**config.mk**
```make
export PLATFORM = ihp-sg13g2
export DESIGN_NAME = uart8_receiver
export DESIGN_NICKNAME = d
export VERILOG_FILES = /design/src/rtl/uart_pkg.sv /design/src/rtl/uart_baud_tick.sv /design/src/rtl/uart8_receiver.sv
export SDC_FILE = /design/constraint.sdc
export NUM_CORES = 1
export LEC_CHECK = 0
export BUFFER_PORTS_ARGS = -buffer_cell sg13g2_buf_2
export CAP_MARGIN = 15
export CORE_ASPECT_RATIO = 0.6
export CORE_MARGIN = 35
export CORE_UTILIZATION = 45
export CTS_BUF_LIST = sg13g2_buf_8
export CTS_CLUSTER_DIAMETER = 40
export DETAILED_ROUTE_END_ITERATION = 8
export PLACE_DENSITY = 0.69
export SYNTH_ARGS = -nofsm -noshare
export SYNTH_HDL_FRONTEND = slang
export SYNTH_SLANG_ARGS = --single-unit
```
**constraint.sdc**
```tcl
create_clock -name clk -period 2.1 [get_ports clk]
set_input_delay 0.105 -clock clk [delete_from_list [all_inputs] [get_ports clk]]
set_output_delay 0.105 -clock clk [all_outputs]
set_load 0.02 [all_outputs]
```
**src/rtl/uart_pkg.sv**
```systemverilog
// Shared UART definitions: data width, FSM state encoding and baud divider helper.
package uart_pkg;

    localparam int unsigned DATA_W    = 8;
    localparam int unsigned BIT_IDX_W = $clog2(DATA_W);

    typedef enum logic [2:0] {
        IDLE,
        START_BIT,
        DATA_BITS,
        PARITY_BIT,
        STOP_BIT,
        WAIT_IDLE
    } uart_state_e;

    // Clocks per oversample tick (integer divide).
    function automatic int unsigned baud_div(input int unsigned clock_rate,
                                             input int unsigned baud_rate,
                                             input int unsigned oversample);
        return clock_rate / (baud_rate * oversample);
    endfunction

endpackage

```
**src/rtl/uart_baud_tick.sv**
```systemverilog
// Oversample tick generator: one-cycle tick every DIV clocks, held in phase by a synchronous clear.
module uart_baud_tick #(
    parameter int unsigned DIV = 2
) (
    input  logic clk,
    input  logic rst_n,
    input  logic clear,
    output logic tick
);

    localparam int unsigned CNT_W = (DIV < 2) ? 1 : $clog2(DIV);

    if (DIV < 2) begin : g_div_check
        $error("uart_baud_tick: DIV must be at least 2");
    end

    logic [CNT_W-1:0] cnt;

    // tick is registered but lands in the cycle where cnt == DIV-1.
    always_ff @(posedge clk or negedge rst_n) begin
        if (!rst_n) begin
            cnt  <= '0;
            tick <= 1'b0;
        end else if (clear) begin
            cnt  <= '0;
            tick <= 1'b0;
        end else begin
            cnt  <= (cnt == CNT_W'(DIV - 1)) ? '0 : cnt + 1'b1;
            tick <= (cnt == CNT_W'(DIV - 2));
        end
    end

endmodule

```
**src/rtl/uart8_receiver.sv**
```systemverilog
// 8N1 UART receiver with oversampling, valid/ready holding register, framing and overrun flags.
// Optional even-parity bit and parity_err output when UART_RX_PARITY_EN is defined.
module uart8_receiver
    import uart_pkg::*;
#(
    parameter int unsigned CLOCK_RATE = 50000000,
    parameter int unsigned BAUD_RATE  = 9600,
    parameter int unsigned OVERSAMPLE = 16
) (
    input  logic              clk,
    input  logic              reset,
    input  logic              en,
    input  logic              in,
    output logic [DATA_W-1:0] out,
    output logic              valid,
    input  logic              ready,
    output logic              frame_err,
`ifdef UART_RX_PARITY_EN
    output logic              parity_err,
`endif
    output logic              overrun
);

    localparam int unsigned DIV   = baud_div(CLOCK_RATE, BAUD_RATE, OVERSAMPLE);
    localparam int unsigned SUB_W = $clog2(OVERSAMPLE);

    if (OVERSAMPLE < 8 || (OVERSAMPLE & (OVERSAMPLE - 1)) != 0) begin : g_os_check
        $error("uart8_receiver: OVERSAMPLE must be a power of 2 and at least 8");
    end

    uart_state_e          state, state_next;
    logic                 sync1, rx_s, rx_prev;
    logic                 tick;
    logic [SUB_W-1:0]     sub;
    logic [BIT_IDX_W-1:0] bit_idx;
    logic [DATA_W-1:0]    shift;
    logic                 rx_fall_c, half_end_c, bit_end_c;
    logic                 deliver_c, ferr_c;
`ifdef UART_RX_PARITY_EN
    logic                 perr_c, parity_bad;
`endif

    assign rx_fall_c  = rx_prev & ~rx_s;
    assign half_end_c = tick && (sub == SUB_W'(OVERSAMPLE / 2 - 1));
    assign bit_end_c  = tick && (sub == SUB_W'(OVERSAMPLE - 1));

    uart_baud_tick #(.DIV(DIV)) u_tick (
        .clk   (clk),
        .rst_n (reset),
        .clear (state == IDLE),
        .tick  (tick)
    );

    always_ff @(posedge clk or negedge reset) begin
        if (!reset) state <= IDLE;
        else        state <= state_next;
    end

    always_comb begin
        state_next = state;
        deliver_c  = 1'b0;
        ferr_c     = 1'b0;
`ifdef UART_RX_PARITY_EN
        perr_c     = 1'b0;
`endif
        case (state)
            IDLE:      if (en && rx_fall_c) state_next = START_BIT;
            START_BIT: if (half_end_c) state_next = rx_s ? IDLE : DATA_BITS;
            DATA_BITS: begin
                if (bit_end_c && bit_idx == BIT_IDX_W'(DATA_W - 1)) begin
`ifdef UART_RX_PARITY_EN
                    state_next = PARITY_BIT;
`else
                    state_next = STOP_BIT;
`endif
                end
            end
`ifdef UART_RX_PARITY_EN
            PARITY_BIT: begin
                if (bit_end_c) begin
                    perr_c     = rx_s ^ (^shift);
                    state_next = STOP_BIT;
                end
            end
`endif
            STOP_BIT: begin
                if (bit_end_c) begin
                    if (rx_s) begin
`ifdef UART_RX_PARITY_EN
                        deliver_c = ~parity_bad;
`else
                        deliver_c = 1'b1;
`endif
                        state_next = IDLE;
                    end else begin
                        ferr_c     = 1'b1;
                        state_next = WAIT_IDLE;
                    end
                end
            end
            WAIT_IDLE: if (rx_s) state_next = IDLE;
            default:   state_next = IDLE;
        endcase
        // Disable wins over everything, including a same-cycle delivery or error.
        if (!en) begin
            state_next = IDLE;
            deliver_c  = 1'b0;
            ferr_c     = 1'b0;
`ifdef UART_RX_PARITY_EN
            perr_c     = 1'b0;
`endif
        end
    end

    always_ff @(posedge clk or negedge reset) begin
        if (!reset) begin
            sync1      <= 1'b1;
            rx_s       <= 1'b1;
            rx_prev    <= 1'b1;
            sub        <= '0;
            bit_idx    <= '0;
            shift      <= '0;
            out        <= '0;
            valid      <= 1'b0;
            frame_err  <= 1'b0;
            overrun    <= 1'b0;
`ifdef UART_RX_PARITY_EN
            parity_err <= 1'b0;
            parity_bad <= 1'b0;
`endif
        end else begin
            sync1   <= in;
            rx_s    <= sync1;
            rx_prev <= rx_s;

            // Sub-bit phase restarts on every state change so each state times from its own entry.
            if (state_next != state) sub <= '0;
            else if (tick)           sub <= sub + 1'b1;

            if (state != DATA_BITS) bit_idx <= '0;
            else if (bit_end_c)     bit_idx <= bit_idx + 1'b1;

            if (state == DATA_BITS && bit_end_c) shift[bit_idx] <= rx_s;

            frame_err <= ferr_c;
            overrun   <= 1'b0;
            if (valid && ready) valid <= 1'b0;
            if (deliver_c) begin
                if (!valid || ready) begin
                    out   <= shift;
                    valid <= 1'b1;
                end else begin
                    overrun <= 1'b1;
                end
            end
`ifdef UART_RX_PARITY_EN
            parity_err <= perr_c;
            if (state == START_BIT) parity_bad <= 1'b0;
            else if (perr_c)        parity_bad <= 1'b1;
`endif
        end
    end

endmodule

```
==> out/qor.csv, run 1 <==
stage;metric;value;unit
detailed_routing;dr.first_iter.drc_count;70;
yosys;synth_flop_cell;sg13g2_dfrbpq_1;
critical_path;critical_path_required;2150;ps
sta;finalHoldViolCount;0;
critical_path;setup.worst_path.end_class;register;
critical_path;regToRegSetupSlack;620;ps
sta;slew_headroom;0.805;
critical_path;worstPathCellList;and4_1 > nand4_1 > nor4_1 > mux2_1;
clock_tree;clock_net_sink_count;42;
detailed_routing;metal4WireLength;92;um
detailed_routing;wl_metal2;2880;um
detailed_routing;detail_route.first_pass.iterations;4;
sta;finalWorstPathRequiredPeriod;1480;ps
power_and_ir_drop;power.leakage;233;nW
critical_path;r2r-end;shift[5];
sta;finalSetupTns;0;ps
final_layout;layout-drive-gt1-share;0.121;
critical_path;crit_path_start_kind;register;
yosys;yosys_warnings;1;
detailed_routing;antenna_left;0;
power_and_ir_drop;vdd_drop_max;0.00304;V
yosys;post_synth_inst_count;177;
critical_path;arrival_time_of_the_worst_setup_path;1530;ps
place;hpwlAfterDp;4380;um
detailed_routing;remaining_routing_drc_violations;0;
sta;setup_viol;0;
floorplanning;floorplan.die.width;184;um
floorplanning;die_area;0.0255;mm^2
grt;groute.usage.overall;0.0298;
clock_tree;post_cts_resized;0;
grt;first_global_vias;1372;
clock_tree;cts_htree_levels;3;
floorplanning;num_tap_cells;0;
final_layout;instances_no_fill;207;
yosys;synth_top_area_cell;sg13g2_dfrbpq_1;
sta;fanout_violations;0;
floorplanning;fp.coreArea;0.00731;mm^2
place;dpl.cell_count;192;
grt;largest_net_degree_at_the_start_of_global_routing;9;
sta;worst-slew-pin-transition;490;ps
run_status;run_status;complete, no violations;
critical_path;crit_fanout;8;
place;numPortBuffers;15;
sta;unrepaired_setup_endpoints_after_global_routing;no;
critical_path;cp-endpoint;shift[5];
clock_tree;clock_latency;170;ps
clock_tree;clock_tree_from_tritoncts;built;
critical_path;worst_r2r_startpoint;u_tick.tick;
floorplanning;die_y;138;um
yosys;synth.top_cells.by_count;sg13g2_dfrbpq_1, sg13g2_mux2_1, sg13g2_nand2_1, sg13g2_nor2_1, sg13g2_nor3_1;
place;preCtsSetupSlack;643;ps
clock_tree;clkTransAtPathRegs;30;ps
min_path;min_from;in;
clock_tree;cts_max_path_buffers;2;
yosys;most_frequent_cell_after_synthesis;sg13g2_dfrbpq_1;
min_path;min-delay-path-class;input port to register;
sta;timing.final.max_slew_violations;0;
clock_tree;holdBufCountCts;0;
yosys;yosysTopAreaCellShare;0.586;
grt;globalRouteOverflowTotal;0;
sta;post-route-worst-setup-slack;625;ps
yosys;synth_nets;182;
run;drv_cap;0;
detailed_routing;avgRoutedWirePerCell;27.3;um
final_layout;layout-area-overhead-vs-synth;10.3;%
detailed_routing;length_of_routed_metal3_wiring;2680;um
place;placed_cell_area;0.00363;mm^2
yosys;synth.distinct_cells;26;
detailed_routing;vias_per_cell;6.41;
yosys;syn-cell-area;0.00351;mm^2
sta;fin_skew;4.76;ps
sta;layout_worst_path_cycle_share;0.702;
critical_path;cp-startpoint;u_tick.tick;
clock_tree;cts_buffers;9;
detailed_routing;drt_wl_total;5650;um
detailed_routing;route.vias.total;1326;
final_layout;finish.net_count;208;
critical_path;r2r_cells;4;
floorplanning;io_pins;16;
yosys;yosys_register_bits;42;
power_and_ir_drop;power.density;429;mW/mm^2
floorplanning;row_count;17;
final_layout;antenna-diode-count;0;
floorplanning;initial_core_util;0.481;
yosys;ys_top_cells_by_area;sg13g2_dfrbpq_1, sg13g2_mux2_1, sg13g2_xnor2_1, sg13g2_xor2_1, sg13g2_nand2_1;
yosys;synth.avg_cell_area;19.8;um^2
grt;number_of_antenna_violations_at_the_first_check_in_global_routing;0;
final_layout;postLayoutCellArea;0.00387;mm^2
place;gpl_wtd_cong;0.471;
clock_tree;cts_setup_buffers;0;
critical_path;worstSetupPathType;register to register;
critical_path;max_stage_delay;370;ps
clock_tree;root_buffer;sg13g2_buf_8;
grt;wire_length_of_the_first_global_routing_pass;8700;um
yosys;synth.yosys.seq_area_share;0.586;
critical_path;crit_path_top_delay_cell;sg13g2_nand4_1;
sta;fmaxAchievable;678;MHz
-- metrics by stage --
step | utilization | power (W) | hold slack [ps]
floorplan | - | 0.00112 | 156
global placement | 0.496 | 0.00113 | 188
detailed placement | 0.496 | 0.00114 | 184
CTS | 0.530 | 0.00167 | 31.6
global route | 0.530 | 0.00170 | 28.9
finish | 0.530 | 0.00166 | 39.3
-- worst min path at each step --
stage                       end  cells after the start  slack, ps
after CTS                 sync1                      2         30
after global routing      sync1                      2         30
after floorplan           sync1                      1        160
after global placement     rx_s                      0        190
after detailed placement   rx_s                      0        180
final                     sync1                      2         40
-- cell families after synthesis --
family / share of synthesized area
simple gates: 0.204
buf+inv: 0.0341
mux: 0.0826
xor+xnor: 0.0579
compound gates: 0.0356
flops: 0.586
-- placed cells by master, fill, tap and decap left out --
cell type,n
sg13g2_xnor2_1,7
sg13g2_dfrbpq_1,42
sg13g2_a221oi_1,1
sg13g2_buf_2,15
sg13g2_nor4_2,1
sg13g2_nand2_1,13
sg13g2_buf_1,7
sg13g2_nor2b_1,5
sg13g2_nand2b_1,6
sg13g2_buf_8,9
sg13g2_a21o_1,3
sg13g2_and4_1,3
sg13g2_nand3b_1,1
sg13g2_xor2_1,7
sg13g2_nor2_1,13
sg13g2_o21ai_1,4
sg13g2_nor3_1,10
sg13g2_nand3_1,6
sg13g2_a21oi_1,4
sg13g2_and2_1,3
sg13g2_inv_1,15
sg13g2_or3_1,1
sg13g2_mux2_1,16
sg13g2_and3_1,1
sg13g2_nand4_1,7
sg13g2_nor4_1,7
-- power breakdown --
| part | internal, W | switching [W] | total (W) |
|---|---|---|---|
| registers | 0.00109 | 0.00000530 | 0.00109 |
| clock network | 0.000323 | 0.000211 | 0.000534 |
| logic | 0.0000104 | 0.0000225 | 0.0000330 |
-- layout make-up --
type,instances,area (um^2)
clock buffer,9,212
fill,400,3440
multi-input combinational,119,1340
sequential,42,2060
clock inverter,6,32.7
inverter,9,49.0
timing repair buffer,22,187
-- state kept, by name, summed over array words and instances (netlist names) --
| register | count |
|---|---|
| u_tick.tick | 1 |
| state | 3 |
| valid | 1 |
| shift | 8 |
| sub | 4 |
| overrun | 1 |
| bit_idx | 3 |
| u_tick.cnt | 9 |
| sync1 | 1 |
| out | 8 |
| rx_s | 1 |
| rx_prev | 1 |
| frame_err | 1 |
-- routing by layer --
layer,part of all wire,vias up,track usage
Metal1,-,704,-
Metal3,0.47,26,0.0511
Metal2,0.51,596,0.0697
Metal5,0,-,0
Metal4,0.016,0,0
-- worst max-delay path, delay by kind of cell, from the launching register on --
family / cells / cell delay (ps)
muxes: 1 / 210
and+or+nand+nor: 3 / 920
DFF: 1 / 230
(Power assumes the default switching activity.)
==> run 2, diff against run 1 <==
--- a/config.mk
+++ b/config.mk
@@ -5,6 +5,7 @@
 export SDC_FILE = /design/constraint.sdc
 export NUM_CORES = 1
 export LEC_CHECK = 0
+export ABC_AREA = 1
 export BUFFER_PORTS_ARGS = -buffer_cell sg13g2_buf_2
 export CAP_MARGIN = 15
 export CORE_ASPECT_RATIO = 0.6
@@ -13,7 +14,7 @@
 export CTS_BUF_LIST = sg13g2_buf_8
 export CTS_CLUSTER_DIAMETER = 40
 export DETAILED_ROUTE_END_ITERATION = 8
-export PLACE_DENSITY = 0.69
+export PLACE_DENSITY = 0.72
 export SYNTH_ARGS = -nofsm -noshare
 export SYNTH_HDL_FRONTEND = slang
 export SYNTH_SLANG_ARGS = --single-unit
==> constraint.sdc (replaced) <==
create_clock -name clk -period 1.3 [get_ports clk]
set_input_delay 0.065 -clock clk [delete_from_list [all_inputs] [get_ports clk]]
set_output_delay 0.065 -clock clk [all_outputs]
set_load 0.02 [all_outputs]
==> out/qor.csv, run 2 <==
stage;metric;value;unit
detailed_routing;length_of_routed_metal3_wiring;2970;um
yosys;ys_top_cells_by_area;sg13g2_dfrbpq_1, sg13g2_nand2_1, sg13g2_nor2_1, sg13g2_mux2_1, sg13g2_inv_1;
run_status;run_status;complete, no violations;
yosys;synth_flop_cell;sg13g2_dfrbpq_1;
yosys;synth.distinct_cells;19;
sta;finalHoldViolCount;0;
power_and_ir_drop;p_sw_frac;0.145;
detailed_routing;metal4WireLength;10;um
detailed_routing;drt_wl_total;5330;um
power_and_ir_drop;power.density;690;mW/mm^2
yosys;synth_nets;208;
sta;fanout_violations;0;
final_layout;layout.cells.most_common;sg13g2_dfrbpq_1;
critical_path;crit_fanout;5;
place;numPortBuffers;15;
detailed_routing;remaining_routing_drc_violations;0;
power_and_ir_drop;share_clk_of_total_power;0.324;
sta;fmaxAchievable;855;MHz
critical_path;crit_path_start_kind;register;
place;hpwlAfterDp;4040;um
sta;finalSetupTns;0;ps
grt;number_of_antenna_violations_at_the_first_check_in_global_routing;0;
sta;unrepaired_setup_endpoints_after_global_routing;no;
yosys;synth.top_cells.by_count;sg13g2_dfrbpq_1, sg13g2_nand2_1, sg13g2_inv_1;
grt;wire_length_of_the_first_global_routing_pass;8610;um
grt;groute.usage.overall;0.0303;
critical_path;critical_path_required;1330;ps
sta;slew_headroom;0.912;
detailed_routing;avgRoutedWirePerCell;22.0;um
grt;first_global_vias;1506;
clock_tree;cts_buffers;9;
sta;fin_skew;4.23;ps
critical_path;crit_path_top_delay_cell;sg13g2_nor3_1;
min_path;min_from;en;
clock_tree;cts_max_path_buffers;2;
yosys;synth_top_area_cell;sg13g2_dfrbpq_1;
critical_path;setup.worst_path.end_class;register;
critical_path;regToRegSetupSlack;130;ps
clock_tree;clock_net_sink_count;42;
floorplanning;io_pins;16;
final_layout;max_reg_flops;9;
sta;finalWorstPathRequiredPeriod;1170;ps
detailed_routing;antenna_left;0;
grt;largest_net_degree_at_the_start_of_global_routing;9;
clock_tree;clkTransAtPathRegs;30;ps
detailed_routing;route.vias.total;1382;
detailed_routing;vias_per_cell;5.71;
clock_tree;cts_setup_buffers;0;
power_and_ir_drop;power_switching;0.000389;W
detailed_routing;dr.first_iter.drc_count;55;
critical_path;worstSetupPathType;register to register;
place;gpl_wtd_cong;0.480;
detailed_routing;wl_metal2;2350;um
clock_tree;root_buffer;sg13g2_buf_8;
yosys;yosysTopAreaCellShare;0.604;
yosys;syn-cell-area;0.00341;mm^2
min_path;min-delay-path-class;input port to register;
floorplanning;die_y;137;um
floorplanning;initial_core_util;0.472;
clock_tree;clock_tree_from_tritoncts;built;
yosys;yosys_register_bits;42;
floorplanning;row_count;17;
power_and_ir_drop;power_frac_seq;0.656;
final_layout;finish.net_count;243;
clock_tree;cts_htree_levels;3;
critical_path;max_stage_delay;190;ps
floorplanning;die_area;0.0251;mm^2
power_and_ir_drop;total_power;0.00268;W
grt;globalRouteOverflowTotal;0;
final_layout;antenna-diode-count;0;
critical_path;worst_r2r_startpoint;state[1];
yosys;yosys_warnings;1;
yosys;synth.yosys.seq_area_share;0.604;
power_and_ir_drop;vdd_drop_max;0.00911;V
yosys;post_synth_inst_count;203;
final_layout;top_register;u_tick.cnt;
floorplanning;num_tap_cells;0;
yosys;most_frequent_cell_after_synthesis;sg13g2_dfrbpq_1;
sta;setup_viol;0;
run;drv_cap;0;
final_layout;layout_common_cells;sg13g2_dfrbpq_1, sg13g2_nand2_1, sg13g2_inv_1;
final_layout;reg.largest.list;u_tick.cnt (9), out (8), shift (8);
detailed_routing;detail_route.first_pass.iterations;4;
final_layout;layout-area-overhead-vs-synth;14.0;%
power_and_ir_drop;power.leakage;224;nW
critical_path;worstPathCellList;inv_1 > nand2_1 > nor3_1 > nand3_1 > nand2_1 > xnor2_1 > nor3_1;
clock_tree;clock_latency;170;ps
final_layout;layout-drive-gt1-share;0.145;
sta;worst-slew-pin-transition;220;ps
critical_path;arrival_time_of_the_worst_setup_path;1200;ps
power_and_ir_drop;power.share.combinational;0.019;
floorplanning;floorplan.die.width;182;um
critical_path;cp-startpoint;state[1];
floorplanning;fp.coreArea;0.00722;mm^2
power_and_ir_drop;internal_power;0.00229;W
yosys;synth.avg_cell_area;16.8;um^2
sta;layout_worst_path_cycle_share;0.900;
sta;timing.final.max_slew_violations;0;
==> run 2: cell types whose count changed after synthesis, sizes merged, moves of 4 or more <==
cell,delta
xor2,-7
inv,+17
nor2,+10
nor4,-6
nand4,-5
nand3,+6
nand2,+30
mux2,-8
buf,-5
o21ai,+10
xnor2,-4
==> run 2: area by class of cell <==
cell class	count	area (um^2)
fill	413	3330
inverter	26	142
clock buffer	9	212
multi-input combinational	133	1210
sequential	42	2060
clock inverter	6	32.7
timing repair buffer	26	230
==> run 2: worst max-delay path, delay by kind of cell, from the launching register on <==
| family | cells | cell delay (ps) |
|---|---|---|
| simple gates | 5 | 650 |
| xor+xnor | 1 | 130 |
| flops | 1 | 180 |
| buf+inv | 1 | 90 |
==> run 2: worst paths after layout <==
path                            endpoint  cells after the start
max                               sub[3]                      7
min reg2reg                         rx_s                      0
min                             state[1]                      3
max in group asynchronous      frame_err                      3
min in group asynchronous  u_tick.cnt[8]                      1
max reg2reg                       sub[3]                      7
==> run 2: cell families (layout without fill, tap and decap cells) <==
kind of cell | Yosys count | in the layout | synth area share
XOR/XNOR | 3 | 3 | 0.0128
flip-flops | 42 | 42 | 0.604
AO/OA/AOI/OAI | 17 | 17 | 0.0452
multiplexers | 8 | 8 | 0.0426
buffers and inverters | 28 | 67 | 0.0463
AND/OR/NAND/NOR | 105 | 105 | 0.250
==> run 2: power by group through the flow <==
stage	clock, W	combinational [W]	sequential, W
after floorplan	0	0.0000206	0.00178
after global placement	0	0.0000499	0.00178
after detailed placement	0	0.0000508	0.00178
after CTS	0.000887	0.0000530	0.00176
after global routing	0.000928	0.0000584	0.00176
final	0.000870	0.0000522	0.00176
==> run 2: what timing repair did <==
item,4_1_cts,5_1_grt
hold buffers,1,0
resized for setup,0,6
hold endpoints to repair,1,0
endpoints found under the setup margin,0,5
==> run 2: metrics by stage <==
| stage | setup WS (ps) | area [um^2] | util | std cells | hold slack, ps |
|---|---|---|---|---|---|
| after CTS | 19.9 | 3870 | 0.536 | 242 | 94.4 |
| after global placement | 117 | 3610 | 0.499 | 226 | 177 |
| after detailed placement | 44.9 | 3610 | 0.499 | 226 | 176 |
| final | 130 | 3890 | 0.538 | 242 | 107 |
| after global routing | 12.5 | 3890 | 0.538 | 242 | 102 |
| after floorplan | 200 | 3410 | - | 203 | 116 |
==> run 2: metal layers <==
layer,vias up,track usage,share of wire
Metal4,0,0,0.0019
Metal2,621,0.0578,0.44
Metal1,757,-,-
Metal3,4,0.0627,0.56
Metal5,-,0,0
==> run 3, diff against run 2 <==
--- a/config.mk
+++ b/config.mk
@@ -8,7 +8,7 @@
 export ABC_AREA = 1
 export BUFFER_PORTS_ARGS = -buffer_cell sg13g2_buf_2
 export CAP_MARGIN = 15
-export CORE_ASPECT_RATIO = 0.6
+export CORE_ASPECT_RATIO = 0.9
 export CORE_MARGIN = 35
 export CORE_UTILIZATION = 45
 export CTS_BUF_LIST = sg13g2_buf_8
==> out/qor.csv, run 3 (synthesis results as in run 2) <==
stage;metric;value;unit
grt;wire_length_of_the_first_global_routing_pass;8090;um
floorplanning;row_count;21;
grt;first_global_vias;1393;
critical_path;arrival_time_of_the_worst_setup_path;1170;ps
sta;layout_worst_path_cycle_share;0.873;
detailed_routing;avgRoutedWirePerCell;20.4;um
clock_tree;clock_tree_from_tritoncts;built;
clock_tree;cts_setup_buffers;0;
power_and_ir_drop;vdd_drop_max;0.00524;V
run_status;run_status;complete, no violations;
critical_path;crit_path_start_kind;register;
sta;fmaxAchievable;881;MHz
place;dpl.cell_count;229;
clock_tree;cts_max_path_buffers;2;
final_layout;reg.largest.list;u_tick.cnt (9), out (8), shift (8);
grt;largest_net_degree_at_the_start_of_global_routing;9;
clock_tree;root_buffer;sg13g2_buf_8;
grt;number_of_antenna_violations_at_the_first_check_in_global_routing;0;
critical_path;regToRegSetupSlack;170;ps
sta;fanout_violations;0;
final_layout;layout-drive-gt1-share;0.127;
detailed_routing;remaining_routing_drc_violations;0;
critical_path;crit_path_top_delay_cell;sg13g2_dfrbpq_1;
critical_path;timing.critical_path.max_delay_family;simple AND/OR/NAND/NOR gates;
floorplanning;io_pins;16;
place;numPortBuffers;15;
sta;fin_skew;3.04;ps
place;gpl_wtd_cong;0.467;
final_layout;utilization_after_layout;0.535;
critical_path;critical_path.n_buffers_inverters;0;
sta;finalSetupTns;0;ps
detailed_routing;detail_route.first_pass.iterations;4;
critical_path;worstPathCellList;nand2_1 > nor2_1 > nand3_1 > nand2_2 > nand3_1 > nand2_1 > nand2_2 > nor3_1;
clock_tree;clock_latency;170;ps
detailed_routing;antenna_left;0;
final_layout;antenna-diode-count;0;
clock_tree;clock_net_sink_count;42;
floorplanning;die_area;0.0247;mm^2
grt;groute.usage.overall;0.0297;
clock_tree;clkTransAtPathRegs;30;ps
critical_path;max_stage_delay;230;ps
final_layout;layout_common_cells;sg13g2_dfrbpq_1, sg13g2_nand2_1, sg13g2_inv_1;
critical_path;setup.worst_path.end_class;register;
critical_path;worstSetupPathType;register to register;
final_layout;max_reg_flops;9;
final_layout;finish.net_count;246;
detailed_routing;drt_wl_total;4990;um
floorplanning;num_tap_cells;0;
sta;finalWorstPathRequiredPeriod;1130;ps
sta;timing.final.max_slew_violations;0;
sta;slew_headroom;0.913;
clock_tree;cts_buffers;9;
critical_path;crit_fanout;6;
grt;globalRouteOverflowTotal;0;
floorplanning;die_y;153;um
sta;setup_viol;0;
place;hpwlAfterDp;3880;um
final_layout;top_register;u_tick.cnt;
detailed_routing;vias_per_cell;5.46;
critical_path;critical_path_required;1340;ps
min_path;min-delay-path-class;input port to asynchronous set/reset pin;
final_layout;layout.cells.most_common;sg13g2_dfrbpq_1;
floorplanning;fp.coreArea;0.00728;mm^2
sta;finalHoldViolCount;0;
sta;worst-slew-pin-transition;219;ps
power_and_ir_drop;power.leakage;231;nW
clock_tree;cts_htree_levels;3;
floorplanning;initial_core_util;0.468;
power_and_ir_drop;total_power;0.00267;W
final_layout;layout-area-overhead-vs-synth;14.3;%
sta;unrepaired_setup_endpoints_after_global_routing;no;
final_layout;instances_no_fill;245;
detailed_routing;route.vias.total;1338;
power_and_ir_drop;power.density;685;mW/mm^2
floorplanning;floorplan.die.width;162;um
run;drv_cap;0;
detailed_routing;dr.first_iter.drc_count;45;
-- run 3: cell types whose count changed in the layout (fill, tap and decap cells not counted) --
cell / previous run / this run
sg13g2_buf_1: 7 / 11
sg13g2_nand2_1: 40 / 41
sg13g2_buf_2: 18 / 17
sg13g2_nor2_2: 3 / 1
sg13g2_nor2_1: 20 / 22
sg13g2_nand2_2: 3 / 2
-- run 3: path summary, 6_finish.rpt --
path	startpoint	end	depth (start not counted)
max in group asynchronous	reset	state[1]	3
hold / removal	reset	out[2]	1
setup reg to reg	bit_idx[0]	sub[0]	8
setup / recovery	bit_idx[0]	sub[0]	8
min in group clk	en	state[1]	3
hold reg to reg	sync1	rx_s	0
-- run 3: area by class of cell --
cell class | count | area, um^2
Clock buffer | 9 | 212
Timing Repair Buffer | 29 | 250
Multi-Input combinational cell | 133 | 1200
Fill cell | 405 | 3380
Sequential cell | 42 | 2060
Inverter | 26 | 142
Clock inverter | 6 | 32.7
-- run 3: metal layers --
layer | GRT usage | share of wire | routed length (um) | up-vias
Metal5 | 0 | 0 | 0 | -
Metal4 | 0 | 0.0070 | 35 | 0
Metal3 | 0.0501 | 0.45 | 2260 | 8
Metal2 | 0.0706 | 0.54 | 2690 | 561
Metal1 | - | - | - | 769
-- run 3: through the flow --
step                      hold slack (ps)  area [um^2]  worst slack (ps)
after floorplan                       116         3410               200
after global placement                176         3630               125
after detailed placement              185         3630              85.3
after CTS                            86.0         3890              72.8
after global routing                 90.5         3900              37.0
final                                95.9         3900               165
-- run 3: what timing repair did --
item / CTS / global route
setup endpoints to repair: 0 / 1
hold buffers: 1 / 0
gates resized for setup: 0 / 2
hold endpoints to repair: 1 / 0
-- run 3: power by group --
group / internal (W) / switching, W
Sequential: 0.00176 / 0.00000494
Clock: 0.000522 / 0.000333
Combinational: 0.0000169 / 0.0000351
